File: src/rtl/dsm_dac_param.sv
// Delta-sigma DAC with a selectable 1st/2nd order loop and generic widths.
// Samples arrive through a one-entry valid/ready buffer and are paced every OSR ticks.
module dsm_dac_param #(
  parameter int WIDTH = 16,
  parameter int EXT   = 4,
  parameter int ORDER = 2,
  parameter int OSR   = 64
) (
  input  logic             clk,
  input  logic             rst,
  input  logic             clk_en,
  input  logic [WIDTH-1:0] in_data,
  input  logic             in_valid,
  output logic             in_ready,
  input  logic             mute,
  input  logic             flag_clr,
  output logic             dsm_out,
  output logic             underrun,
  output logic             overload
);

  localparam int A  = WIDTH + EXT;
  localparam int CW = $clog2(OSR);
  localparam logic [A-1:0]  FB_POS   = A'(2 ** (WIDTH - 1));
  localparam logic [A-1:0]  FB_NEG   = A'(-(2 ** (WIDTH - 1)));
  localparam logic [CW-1:0] CNT_LAST = CW'(OSR - 1);

  generate
    if (ORDER != 1 && ORDER != 2) begin : g_bad_order
      $error("dsm_dac_param: ORDER must be 1 or 2");
    end
    if (OSR < 2) begin : g_bad_osr
      $error("dsm_dac_param: OSR must be at least 2");
    end
  endgenerate

  logic [A-1:0]     acc1;
  logic [A-1:0]     acc2;
  logic [A-1:0]     x;
  logic [A-1:0]     fb;
  logic [A-1:0]     acc1n;
  logic [A-1:0]     acc2n;
  logic [A-1:0]     d;
  logic [WIDTH-1:0] pend_data;
  logic [WIDTH-1:0] active;
  logic [WIDTH-1:0] cur;
  logic [CW-1:0]    osr_cnt;
  logic             pend_valid;
  logic             primed;
  logic             load;
  logic             accept;
  logic             ovf;

  assign in_ready = ~pend_valid;
  assign accept   = in_valid & ~pend_valid;
  assign load     = clk_en & (osr_cnt == '0);

  // A sample promoted at a load slot feeds the loop on that very tick.
  assign cur   = (load & pend_valid) ? pend_data : active;
  assign x     = mute ? '0 : {{EXT{cur[WIDTH-1]}}, cur};
  assign fb    = dsm_out ? FB_POS : FB_NEG;
  assign acc1n = acc1 + x - fb;
  assign acc2n = acc2 + acc1n - fb;
  assign d     = (ORDER == 2) ? acc2n : acc1n;
  assign ovf   = d[A-1] ^ d[A-2];

  always_ff @(posedge clk or negedge rst) begin
    if (!rst) begin
      osr_cnt    <= '0;
      pend_data  <= '0;
      pend_valid <= 1'b0;
      active     <= '0;
      primed     <= 1'b0;
    end else begin
      if (clk_en) begin
        osr_cnt <= (osr_cnt == CNT_LAST) ? '0 : osr_cnt + 1'b1;
      end
      if (load & pend_valid) begin
        active     <= pend_data;
        pend_valid <= 1'b0;
      end else if (accept) begin
        pend_data  <= in_data;
        pend_valid <= 1'b1;
      end
      if (accept) begin
        primed <= 1'b1;
      end
    end
  end

  // An out-of-range decision value restarts the loop from a clean state.
  always_ff @(posedge clk or negedge rst) begin
    if (!rst) begin
      acc1    <= '0;
      acc2    <= '0;
      dsm_out <= 1'b0;
    end else if (clk_en) begin
      if (ovf) begin
        acc1    <= '0;
        acc2    <= '0;
        dsm_out <= 1'b0;
      end else begin
        acc1    <= acc1n;
        acc2    <= (ORDER == 2) ? acc2n : '0;
        dsm_out <= ~d[A-1];
      end
    end
  end

  always_ff @(posedge clk or negedge rst) begin
    if (!rst) begin
      underrun <= 1'b0;
      overload <= 1'b0;
    end else begin
      underrun <= (load & ~pend_valid & primed) | (underrun & ~flag_clr);
      overload <= (clk_en & ovf) | (overload & ~flag_clr);
    end
  end

endmodule
File: config.mk
export PLATFORM = asap7
export DESIGN_NAME = dsm_dac_param
export DESIGN_NICKNAME = d
export VERILOG_FILES = /design/src/rtl/dsm_dac_param.sv
export SDC_FILE = /design/constraint.sdc
export NUM_CORES = 1
export LEC_CHECK = 0
export BUFFER_PORTS_ARGS = -buffer_cell BUFx2_ASAP7_75t_R
export CAP_MARGIN = 10
export CORE_MARGIN = 2
export CORE_UTILIZATION = 50
export CORNER = TC
export CTS_BUF_LIST = BUFx8_ASAP7_75t_R
export DETAILED_ROUTE_END_ITERATION = 6
export PLACE_DENSITY = 0.72
export SYNTH_ARGS = -nofsm -noshare
export SYNTH_HDL_FRONTEND = slang
export SYNTH_SLANG_ARGS = --single-unit
File: constraint.sdc
# times in ps, capacitances in fF
create_clock -name clk -period 850 [get_ports clk]
set_input_delay 85 -clock clk [delete_from_list [all_inputs] [get_ports clk]]
set_output_delay 85 -clock clk [all_outputs]
set_load 0.5 [all_outputs]
==> results.md, run 1 <==
Clock tree:
- For the worst-skew pair, the clock arrives at the later sink with an insertion delay of about 58 ps.
- Clock tree synthesis selected as its root buffer the cell BUFx8.
- CTS built an H-tree with a depth of 3.
- The clock sink total is 82.
- After clock tree synthesis, the flow added hold-fix buffers numbering 0.
- The clock tree from TritonCTS is built.
- Counting along the longest clock path gives a buffer depth of 2.
- The total clock buffers created by CTS is 9.
- Clock-pin slew was measured on the worst setup and hold paths at 21 ps.

Setup path:
- The launching instance or port of the critical path is osr_cnt[2].
- The longest individual stage delay on the worst path is roughly 62 ps.
- STA classifies the critical path endpoint as a flip-flop.
- The critical path is of the flip-flop to flip-flop type.
- Counting cells, the worst reg-to-reg path comes to 26.
- In this design, the critical path's most frequently occurring cell is AO21x1.
- In this run the critical register-to-register path is captured at acc1[13].
- The worst register-to-register path begins at osr_cnt[2].
- The flop-to-flop setup slack is -36 ps.
- The critical path data arrival time is roughly 900 ps.
- The data required time of the worst path is slightly below 900 ps.
- The slowest cell on the critical path is DFFASRHQNx1.
- The worst setup path is launched from a flip-flop.
- The maximum fanout along the worst path is 6.

STA:
- Setup slack on the critical path of the routed design comes to -36.1 ps.
- The minimum period implied by the final worst setup slack is 886 ps.
- The post-route clock skew is between 4 and 5 ps.
- Setup violations remaining at the end of the flow were counted as 39.
- The worst max-slew margin expressed relative to the limit is between 30% and 40%.
- Setup repair after global routing could not meet its margin everywhere.
- The measured slew at the worst slew-check pin is 214 ps.
- Based on the critical path, the design can be clocked at up to roughly 1100 MHz.
- The number of failing hold endpoints at the final stage is 0.
- Of the available clock period, the critical path in the final layout requires 104%.
- The max-slew violation count is 0.

Die:
- The number of rows created at floorplan is between 50 and 60.
- The initial utilization of the core area, before any placement, comes to about 51%.
- The die covers about 380 µm².
- The I/O pin count is 26.
- The core area is 233 µm².
- Measured along the x axis, the die boundary spans 19.5 µm.
- The die height is slightly below 20 µm.

Detailed routing:
- The detailed router put a total of slightly below 1000 µm of wire on M2.
- The initial detailed-routing violation count is approximately 200.
- Using the TritonRoute via totals, the vias-per-cell ratio works out to approximately 7.3.
- The total M3 wirelength after detailed routing is 1290 µm.
- The final antenna-violating net count is 0.
- The routed wire length per instance is 2.05 µm.
- The routed layout has just under 9k vias.
- The M4 wire length is 179 µm.
- The pre-antenna-repair detailed-routing pass consisted of 4 iterations.
- The final layout contains routed wiring with a total length of 2480 µm.
- For this run, design rule violations remaining after detail routing come to 0.

Synth:
- The average instance in the mapped netlist occupies roughly 0.14 µm².
- The synthesized design contains slightly above 80 register bits.
- Sequential cells were found to cover about a quarter of the synthesized design area.
- In this run the cell area of the synthesized design comes to between 100 and 150 µm².
- The synthesis warning total is 1.
- Synthesis produced 860 cells.
- Counting distinct cell types in the post-synthesis netlist gives 53.

Place:
- The wire-length estimate of the detail-placed layout is between 1500 and 2000 µm.
- The congestion estimate from routability-driven global placement came to 0.577.
- Once placement completed, the tool counted placed cells totaling ~1.2k.
- The count of input and output buffers is 25.

Global routing:
- The global-route usage over all layers is ~7.7%.
- The overflow left after global routing is 0.
- The first global-routing pass estimated ~3900 µm of wire.
- Entering global routing, the biggest net connects 62 pins.
- The via count of the first global-routing pass is approximately 8k.

Cells and area:
- Leaving out fill and tap cells, the most frequent cells in the layout are 145 x BUFx3, 82 x DFFASRHQNx1, 82 x TIEHIx1.
- The net count of the finished layout is about 1.1k.
- The number of inserted diodes is 0.
- The post-route netlist has between 40% and 50% of its cells at a drive strength greater than 1.
- Leaving out fill and tap cells, the most frequent cell in the layout is BUFx3.
- The count of cells in the finished layout, fillers not included, comes to 1213.
- The growth of design area from synthesis to finish is 18.8%.

Status:
- The checks that failed: negative setup slack.
- The run finished, with violations left.

Min path:
- The worst hold path class is input port to asynchronous set/reset pin.

Job:
- The max capacitance violation total is 0.
metrics by stage:
stage	hold WS [ps]	utilization (%)	cell area (µm²)	TNS, ps	setup WS [ps]
3_5_place_dp	59.9	59.1	138	-3004	-79.2
6_report	29.9	61.1	142	-1220	-36.1
5_1_grt	28.8	61.1	142	-2029	-55.9
3_3_place_gp	57.9	59.1	138	-2460	-64.5
4_1_cts	29.8	60.7	141	-1182	-33.4
2_1_floorplan	55.1	-	124	-2809	-82.6
repair_timing:
item	4_1_cts	5_1_grt
endpoints found under the setup margin	41	41
cloned	1	0
pin swaps	8	15
setup buffers	7	7
resized for setup	8	5
synthesized netlist by cell type (all sizes together):
| cell | number | share of area [%] |
|---|---|---|
| MAJ | 16 | 1.8 |
| OA211 | 19 | 1.9 |
| DFFASRHQN | 82 | 26 |
| AO22 | 30 | 3.5 |
| AO221 | 7 | 0.85 |
| NAND3 | 12 | 1.8 |
| INV | 75 | 2.8 |
| AO211 | 9 | 1.8 |
| OAI21 | 14 | 1.4 |
| AND3 | 21 | 1.5 |
| AO21 | 56 | 4.1 |
| OR3 | 29 | 2.1 |
| AOI211 | 15 | 2.2 |
| AND2 | 54 | 4.0 |
| OA222 | 1 | 0.15 |
| AOI21 | 9 | 0.88 |
| XOR2 | 18 | 2.4 |
| AO31 | 23 | 4.5 |
| BUF | 38 | 2.9 |
| OA31 | 6 | 1.1 |
| NOR2 | 57 | 4.3 |
| OR4 | 10 | 0.88 |
| OR5 | 18 | 1.8 |
| NAND2 | 54 | 4.1 |
| NOR3 | 2 | 0.27 |
| OA22 | 5 | 0.61 |
| XNOR2 | 69 | 9.3 |
| OR2 | 21 | 1.5 |
| FA | 8 | 1.4 |
| AO32 | 6 | 0.59 |
| OA21 | 23 | 2.0 |
| AO33 | 1 | 0.12 |
| AOI22 | 5 | 0.61 |
| TIEHI | 1 | 0.037 |
| AOI221 | 2 | 0.34 |
| OAI22 | 15 | 1.8 |
| OA221 | 1 | 0.20 |
| AND4 | 15 | 1.3 |
| AND5 | 13 | 1.4 |
metal layers:
metal,part of all wire (%),track usage (%),vias to the layer above
M1,-,-,3470
M2,40,17.8,5002
M3,52,16.5,400
M4,7.2,1.68,18
M5,0.85,1.08,0
M6,0,0,0
M7,0,0,-
worst max-delay path, delay by kind of cell (launching register included):
kind | cells | cell delay, ps
AO/OA/AOI/OAI | 8 | 201
XOR/XNOR | 5 | 180
adder cells (fa/ha/maj) | 4 | 150
buffers and inverters | 2 | 51
flip-flops | 1 | 62
AND/OR/NAND/NOR | 7 | 211
worst max path at each step:
stage / cells after the start / slack, ps / endpoint
final: 26 / -36 / acc1[13]
after global routing: 26 / -56 / acc1[8]
after CTS: 26 / -33 / acc1[13]
after detailed placement: 26 / -79 / acc1[18]
after global placement: 26 / -64 / acc2[2]
after floorplan: 28 / -83 / acc2[4]
registers in the layout (all words and copies together), names as in the netlist:
register	count
overload	1
osr_cnt	6
pend_data	16
pend_valid	1
primed	1
acc2	19
acc1	20
dsm_out	1
active	16
underrun	1
cell families (layout without fill, tap and decap cells):
logic type,after synthesis,count (layout),share of synthesized area [%]
other cells,1,82,0.0366
simple gates,306,306,25.0
buf+inv,113,273,5.63
flops,82,82,26.0
xor+xnor,87,87,11.7
compound gates,247,247,28.5
fa+ha+maj,24,24,3.12
area by class of cell:
class                   count  area (µm²)
clock buffers               9        1.57
clock inverters             7        1.06
fillers                  1251        90.6
inverters                  75        3.32
multi-input cells         664        82.0
flip-flops and latches     82        31.1
well taps                 112        3.27
tie cells                  82        3.59
repair buffers            182        16.2
Power of run 1 is left out: the tool's default activity adds up to more than one toggle a clock period on the data nets, which glitch-free logic cannot reach.
==> run 2, diff against run 1 <==
--- a/config.mk
+++ b/config.mk
@@ -7,7 +7,7 @@
 export LEC_CHECK = 0
 export BUFFER_PORTS_ARGS = -buffer_cell BUFx2_ASAP7_75t_R
 export CAP_MARGIN = 10
-export CORE_MARGIN = 2
+export CORE_MARGIN = 0.75
 export CORE_UTILIZATION = 50
 export CORNER = TC
 export CTS_BUF_LIST = BUFx8_ASAP7_75t_R
==> run 2 against run 1 <==
Net effect:
- the run still ends with negative setup slack unresolved
- sequential cell count is the same
- via count grew 0.60%
- design area grew 0.12%
- non-clock buffer count grew 3
- core utilization shrank 1.2 points
- first-iteration DRC count grew 12%
- clock skew shrank 0.14 ps
- wire length shrank 1.7%
- setup slack gained 14 ps
- critical path type unchanged
- critical endpoint is now acc2[1]
- highest routed layer unchanged
==> results.md, run 2 (synthesis results as in run 1) <==
Status:
- The flow ran to the end, but the final reports show violations.
- The checks that failed: negative setup slack.

Clock tree:
- The clock sink total is 82.
- For the worst-skew pair, the clock arrives at the later sink with an insertion delay of 57 ps.
- The buffer type at the clock tree root is BUFx8.
- After clock tree synthesis, the clock-pin slew on the worst setup and hold paths is roughly 20 ps.
- The H-tree generated during clock tree synthesis spans 3 levels.
- The clock passes through at most 2 buffers.
- The total clock buffers created by CTS is 9.
- The clock tree from TritonCTS is built.

Die:
- The area of the die is approximately 290 µm².
- The core area is 238 µm².
- Pin placement for this block handled 26 I/O pins.
- The initialized floorplan defines 57 standard-cell rows.
- The initial utilization of the core area, before any placement, comes to a little over 50%.
- In this run the vertical extent of the chip is approximately 17 µm.
- The width of the die is 17.0 µm.

Setup path:
- For this design, the slowest cell found on the critical path is DFFASRHQNx1.
- The endpoint kind of the worst setup timing path is a flip-flop.
- STA puts the critical path data required time at ~890 ps.
- For the worst setup path, the data arrival time is around 910 ps.
- Along the worst path, the maximum fanout reaches 17.
- On the worst path, the slowest cell contributes a delay of 73 ps.
- The worst setup path is launched from a flip-flop.
- The type of the worst setup path is flip-flop to flip-flop.

STA:
- In the finished design, the share of the clock period the worst path needs comes to 103%.
- The max-slew violation count is 0.
- Setup repair after global routing could not meet its margin everywhere.
- At the pin with the least slew margin, the transition time is between 200 and 300 ps.
- The post-route clock skew is about 4.8 ps.
- In this run the tightest slew margin relative to its limit is roughly 18%.
- The number of failing hold endpoints at the final stage is 0.
- The minimum setup slack in the final design is -22.1 ps.
- For the finished layout, the period the worst path requires is 872 ps.
- Setup violations remaining at the end of the flow were counted as 40.
- The upper clock frequency limit is 1150 MHz.

Detailed routing:
- The count of nets left with antenna violations once routing finished came out at 0.
- In the routed layout, each cell is associated on average with a via count of about 7.3.
- In this run, the number of DRC markers left after iteration 0 of detailed routing was 221.
- The routed wire length per instance is approximately 2 µm.
- For this block, the routed nets add up to 2440 µm of wire.
- After detailed routing, the number of remaining DRC violations is 0.
- The detailed router placed approximately 9k vias in this run.
- The detailed-routing iteration count for the pre-antenna-repair pass is 4.

Place:
- Routability-driven placement finished with a final weighted congestion of between 0.5 and 0.6.
- Summed over all nets, the half-perimeter wirelength after detailed placement is 1920 µm.
- The count of buffers added on input and output ports is 25.
- In this run the cell area measured after placement is approximately 140 µm².
- Prior to clock tree synthesis, the placed netlist has a worst setup slack of -74.2 ps.

Cells and area:
- The flip-flop count of the largest register after layout is 20.
- In the layout the commonest cells are 152 x BUFx3, 82 x DFFASRHQNx1, 82 x TIEHIx1.
- Relative to the synthesized area, the layout overhead comes to 18.9%.
- Cells with a size suffix above 1 make up approximately 45% of the layout.
- The library cell used most frequently in the layout, excluding fill and tap cells, is BUFx3.
- The summed area of non-filler cells in the final layout is 142 µm².
- The number of inserted diodes is 0.
- The largest registers in the layout are acc1 x20, acc2 x19.
- The net count of the finished layout is 1129.
- More flip-flops sit in one register than any other, and that register is acc1.

Global routing:
- The first global-routing pass estimated a little under 4000 µm of wire.
- Global routing used a little over a tenth of the available tracks across all layers.
- The via count of the first global-routing pass is 8066.
- Entering global routing, the biggest net connects 69 pins.
- The overflow left after global routing is 0.

Min path:
- The min-delay analysis places its worst path in the category input port to asynchronous set/reset pin.

Job:
- The tool flagged a number of max-cap violations equal to 0.
==> run 2: changes by cell type in the layout (fill, tap and decap cells not counted), moves of 2 or more <==
| cell | delta |
|---|---|
| BUFx6f | -2 |
| INVx3 | -2 |
| INVx1 | -2 |
| BUFx3 | +7 |
| INVx6 | +3 |
| INVx5 | -2 |
==> run 2: repair_timing <==
item / CTS / global route
setup endpoints to repair: 41 / 41
setup buffers: 6 / 8
hold buffers: 0 / 0
resized for setup: 10 / 2
pin swaps: 11 / 9
==> run 2: cell type report <==
cell class,count,area (µm²)
clock buffers,10,1.75
clock inverters,6,0.904
fillers,1234,95.4
inverters,75,3.34
multi-input cells,664,82.0
flip-flops and latches,82,31.1
well taps,114,3.32
tie cells,82,3.59
repair buffers,185,16.3
==> run 2: metal layers <==
metal	GRT usage, %	up-vias	wire length, µm
M6	0	0	0
M1	-	3473	-
M2	25.5	5065	973
M7	0	-	0
M5	1.43	0	19
M3	22.7	383	1290
M4	1.53	22	158
==> run 2: final timing paths <==
path | depth (start not counted) | slack [ps] | start | endpoint
max | 28 | -22 | pend_valid | acc2[1]
min | 1 | 22 | rst | acc2[18]
max reg2reg | 28 | -22 | pend_valid | acc2[1]
min reg2reg | 1 | 58 | active[15] | active[15]
max in group asynchronous | 2 | 681 | rst | acc1[8]
min in group clk | 2 | 46 | in_data[14] | pend_data[14]
==> run 2: stage by stage <==
| stage | std cells | hold slack, ps | utilization [%] | TNS, ps |
|---|---|---|---|---|
| 2_1_floorplan | 941 | 55.1 | - | -2809 |
| 3_3_place_gp | 1188 | 58.2 | 58.1 | -2382 |
| 3_5_place_dp | 1188 | 58.8 | 58.1 | -2838 |
| 4_1_cts | 1210 | 22.5 | 59.5 | -656 |
| 5_1_grt | 1218 | 21.7 | 59.9 | -1739 |
| 6_report | 1218 | 22.2 | 59.9 | -671 |
==> run 2: critical path: cells and delay by family, from the launching register on <==
family	cells	cell delay (ps)
AO/OA/AOI/OAI	9	231
AND/OR/NAND/NOR	6	178
XOR/XNOR	3	106
adder cells (fa/ha/maj)	3	105
buffers and inverters	7	151
flip-flops	1	73
Power of run 2 is left out for the same reason.
==> run 3, diff against run 2 <==
--- a/config.mk
+++ b/config.mk
@@ -13,6 +13,7 @@
 export CTS_BUF_LIST = BUFx8_ASAP7_75t_R
 export DETAILED_ROUTE_END_ITERATION = 6
 export PLACE_DENSITY = 0.72
+export SKIP_LAST_GASP = 1
 export SYNTH_ARGS = -nofsm -noshare
 export SYNTH_HDL_FRONTEND = slang
 export SYNTH_SLANG_ARGS = --single-unit
==> run 3 against run 2 <==
Net effect:
- the flow still finishes with violations (negative setup slack)
- maximum frequency is 0.24% lower
- global-route usage stayed put
- setup slack worse by 2.1 ps
- design area is 0.10% lower
- via count is 0.22% higher
- clock skew is 0.16 ps lower
- register-to-register slack worse by 2 ps
- first-iteration DRC count is 23% lower
- die area stayed put
- highest routed layer unchanged
==> results.md, run 3 (synthesis results as in run 1) <==
Setup path:
- Together, buffers and inverters on the worst path number 3.
- The type of the worst setup path is flip-flop to flip-flop.
- At the worst endpoint, the required time is 882 ps.
- The critical path's top delay family is compound AO/OA/AOI/OAI gates.
- The worst register-to-register path has a depth of 24.
- The signal on the critical path passes through AND4x2 > BUFx3 > BUFx3 > AND5x1 > AOI211x1 > AO32x1 > OA221x2 > AO21x1 > OR3x1 > AO21x1 > OA21x2 > MAJx2 > AND2x2 > MAJx2 > AO21x1 > XNOR2x2 > FAx1 > XOR2x2 > OR4x1 > OA211x2 > XNOR2x1 > XOR2x2 > BUFx6f > OAI22x1.
- The critical path starts at osr_cnt[4].
- Of all nets on the critical path, the largest fanout is 14.
- The number of cells on the critical path is 24.
- The longest individual stage delay on the worst path is around 68 ps.
- STA classifies the critical path endpoint as a flip-flop.
- The cell type with the highest occurrence count on the critical path is AO21x1.
- In this run the critical register-to-register path is captured at acc2[7].
- At the worst endpoint, the arrival time is approximately 910 ps.
- Among all stages on the critical path, the largest delay is contributed by DFFASRHQNx1.
- The reg-to-reg startpoint is osr_cnt[4].
- The category of the worst setup path launch point is a flip-flop.
- Setup slack on the worst reg-to-reg path comes out at -24 ps.

Clock tree:
- The buffer type at the clock tree root is BUFx8.
- The worst-case clock buffer depth is 2.
- The clock sink total is roughly 80.
- After clock tree synthesis, the clock-pin slew on the worst setup and hold paths is approximately 21 ps.
- In this run the number of H-tree levels came out at 3.
- The clock tree from TritonCTS is built.
- The post-cts hold buffer count is 0.
- Clock tree synthesis inserted a total of 9 buffers.
- The clock insertion delay at the later pin of the skew report is ~57 ps.

Status:
- The run finished, with violations left.
- The checks that failed: negative setup slack.

STA:
- The minimum setup slack in the final design is -24.2 ps.
- The worst pin sits at a relative slew slack of 22.7%.
- The post-route clock skew is 4.61 ps.
- Dividing the final minimum period by the clock period gives 103%.
- At the pin with the least slew margin, the transition time is 247 ps.
- The count of endpoints failing setup in the final report is 40.
- Setup repair after global routing could not meet its margin everywhere.
- Counting I/O delays and the setup requirement, the final critical path takes a little under 900 ps.
- The number of failing hold endpoints at the final stage is 0.
- The post-route worst hold slack is ~22 ps.
- Timing would allow up to ~1100 MHz.
- The max-slew violation count came to 0.

Die:
- The number of rows created at floorplan is between 50 and 60.
- The initial utilization of the core area, before any placement, comes to 50.3%.
- The I/O pin count is 26.
- The width of the die is 17.0 µm.
- The total area inside the core boundary comes to 238 µm².
- The die covers around 290 µm².
- The floorplan step set the die height to about 17 µm.

Cells and area:
- Cells with a size suffix above 1 make up about 45% of the layout.
- The net count of the finished layout is about 1.1k.
- Summing all non-filler instances in the final layout gives an area of 142 µm².
- Leaving out fill and tap cells, the most frequent cell in the layout is BUFx3.
- The flip-flop count of the largest register after layout is 20.
- Relative to the synthesized area, the layout overhead comes to 18.8%.
- The largest register by flop count is acc1.
- After filler insertion, the fill cell instance count of the layout stands at ~1.2k.
- The repair_antennas step left the layout with diodes totalling 0.
- For this run, the number of standard cells in the final layout without fillers is ~1.2k.
- The library cells used most frequently in the layout, excluding fill and tap cells, are 152 x BUFx3, 82 x DFFASRHQNx1, 82 x TIEHIx1.
- At the end of the flow the core is filled with cells to between 50% and 60%.
- The largest registers in the layout are acc1 x20, acc2 x19.

Place:
- During placement, the flow inserted port buffers numbering 25.
- The sum of net half-perimeters after detailed placement is 1920 µm.
- The count of placed standard cells including taps is roughly 1.2k.
- The congestion estimate from routability-driven global placement came to 0.588.
- The instance area at placement is around 140 µm².

Detailed routing:
- The number of vias in the routed layout is 8963.
- The post-route DRC violation count is 0.
- Wires add up to about 2400 µm.
- The detailed-routing iteration count for the pre-antenna-repair pass is 4.
- The initial detailed-routing violation count is about 170.
- The via count normalized by instance count is 7.36.
- Dividing the detail-routed wire length by the instance count gives 2.01 µm.
- The detail route stage leaves a number of antenna-violating nets equal to 0.

Global routing:
- The first global-routing pass estimated 3950 µm of wire.
- The via count of the first global-routing pass was 8062.
- Entering global routing, the biggest net connects a little under 70 pins.
- The overflow left after global routing is 0.
- In the global route stage, overall resource usage came out at between 10% and 20%.

Min path:
- The worst hold path class is input port to asynchronous set/reset pin.

Job:
- Max-cap violations in this run came to 0.
==> run 3: metrics by stage <==
step                setup TNS, ps  worst slack, ps
finish                       -722            -24.2
detailed placement          -2838            -74.2
floorplan                   -2809            -82.6
global route                -1805            -50.1
CTS                          -660            -21.3
global placement            -2382            -63.2
==> run 3: worst register-to-register path, stage delays in order (launching register included) <==
cell,delay (ps)
DFFASRHQNx1,68
AND4x2,52
BUFx3,36
BUFx3,43
AND5x1,50
AOI211x1,16
AO32x1,38
OA221x2,36
AO21x1,27
OR3x1,33
AO21x1,22
OA21x2,17
MAJx2,27
AND2x2,21
MAJx2,27
AO21x1,24
XNOR2x2,32
FAx1,58
XOR2x2,39
OR4x1,37
OA211x2,38
XNOR2x1,30
XOR2x2,40
BUFx6f,25
OAI22x1,16
==> run 3: how the worst max path moves through the flow <==
stage                         end  slack, ps
after floorplan           acc2[4]        -83
after global placement    acc2[2]        -63
after detailed placement  acc2[1]        -74
after CTS                 acc2[7]        -21
after global routing      acc2[1]        -50
final                     acc2[7]        -24
==> run 3: what timing repair did <==
action,CTS,global route
pin swaps,11,9
gates resized for setup,7,3
endpoints found under the hold margin,0,0
setup buffers,6,7
setup endpoints to repair,41,41
==> run 3: per-layer routing <==
layer | track usage (%) | wire length, µm | vias up | share of wire, %
M1 | - | - | 3471 | -
M2 | 25.5 | 979 | 5076 | 40
M3 | 22.7 | 1290 | 393 | 53
M4 | 1.53 | 154 | 23 | 6.3
M5 | 1.43 | 19 | 0 | 0.78
M6 | 0 | 0 | 0 | 0
M7 | 0 | 0 | - | 0
==> run 3: cell type report <==
| cell class | count | area (µm²) | area share [%] |
|---|---|---|---|
| tie | 82 | 3.59 | 2.52 |
| clock inverter | 6 | 0.904 | 0.636 |
| tap | 114 | 3.32 | 2.34 |
| clock buffer | 10 | 1.75 | 1.23 |
| multi-input combinational | 664 | 82.0 | 57.7 |
| timing repair buffer | 184 | 16.2 | 11.4 |
| sequential | 82 | 31.1 | 21.9 |
| inverter | 75 | 3.34 | 2.35 |
Power of run 3 is left out for the same reason.
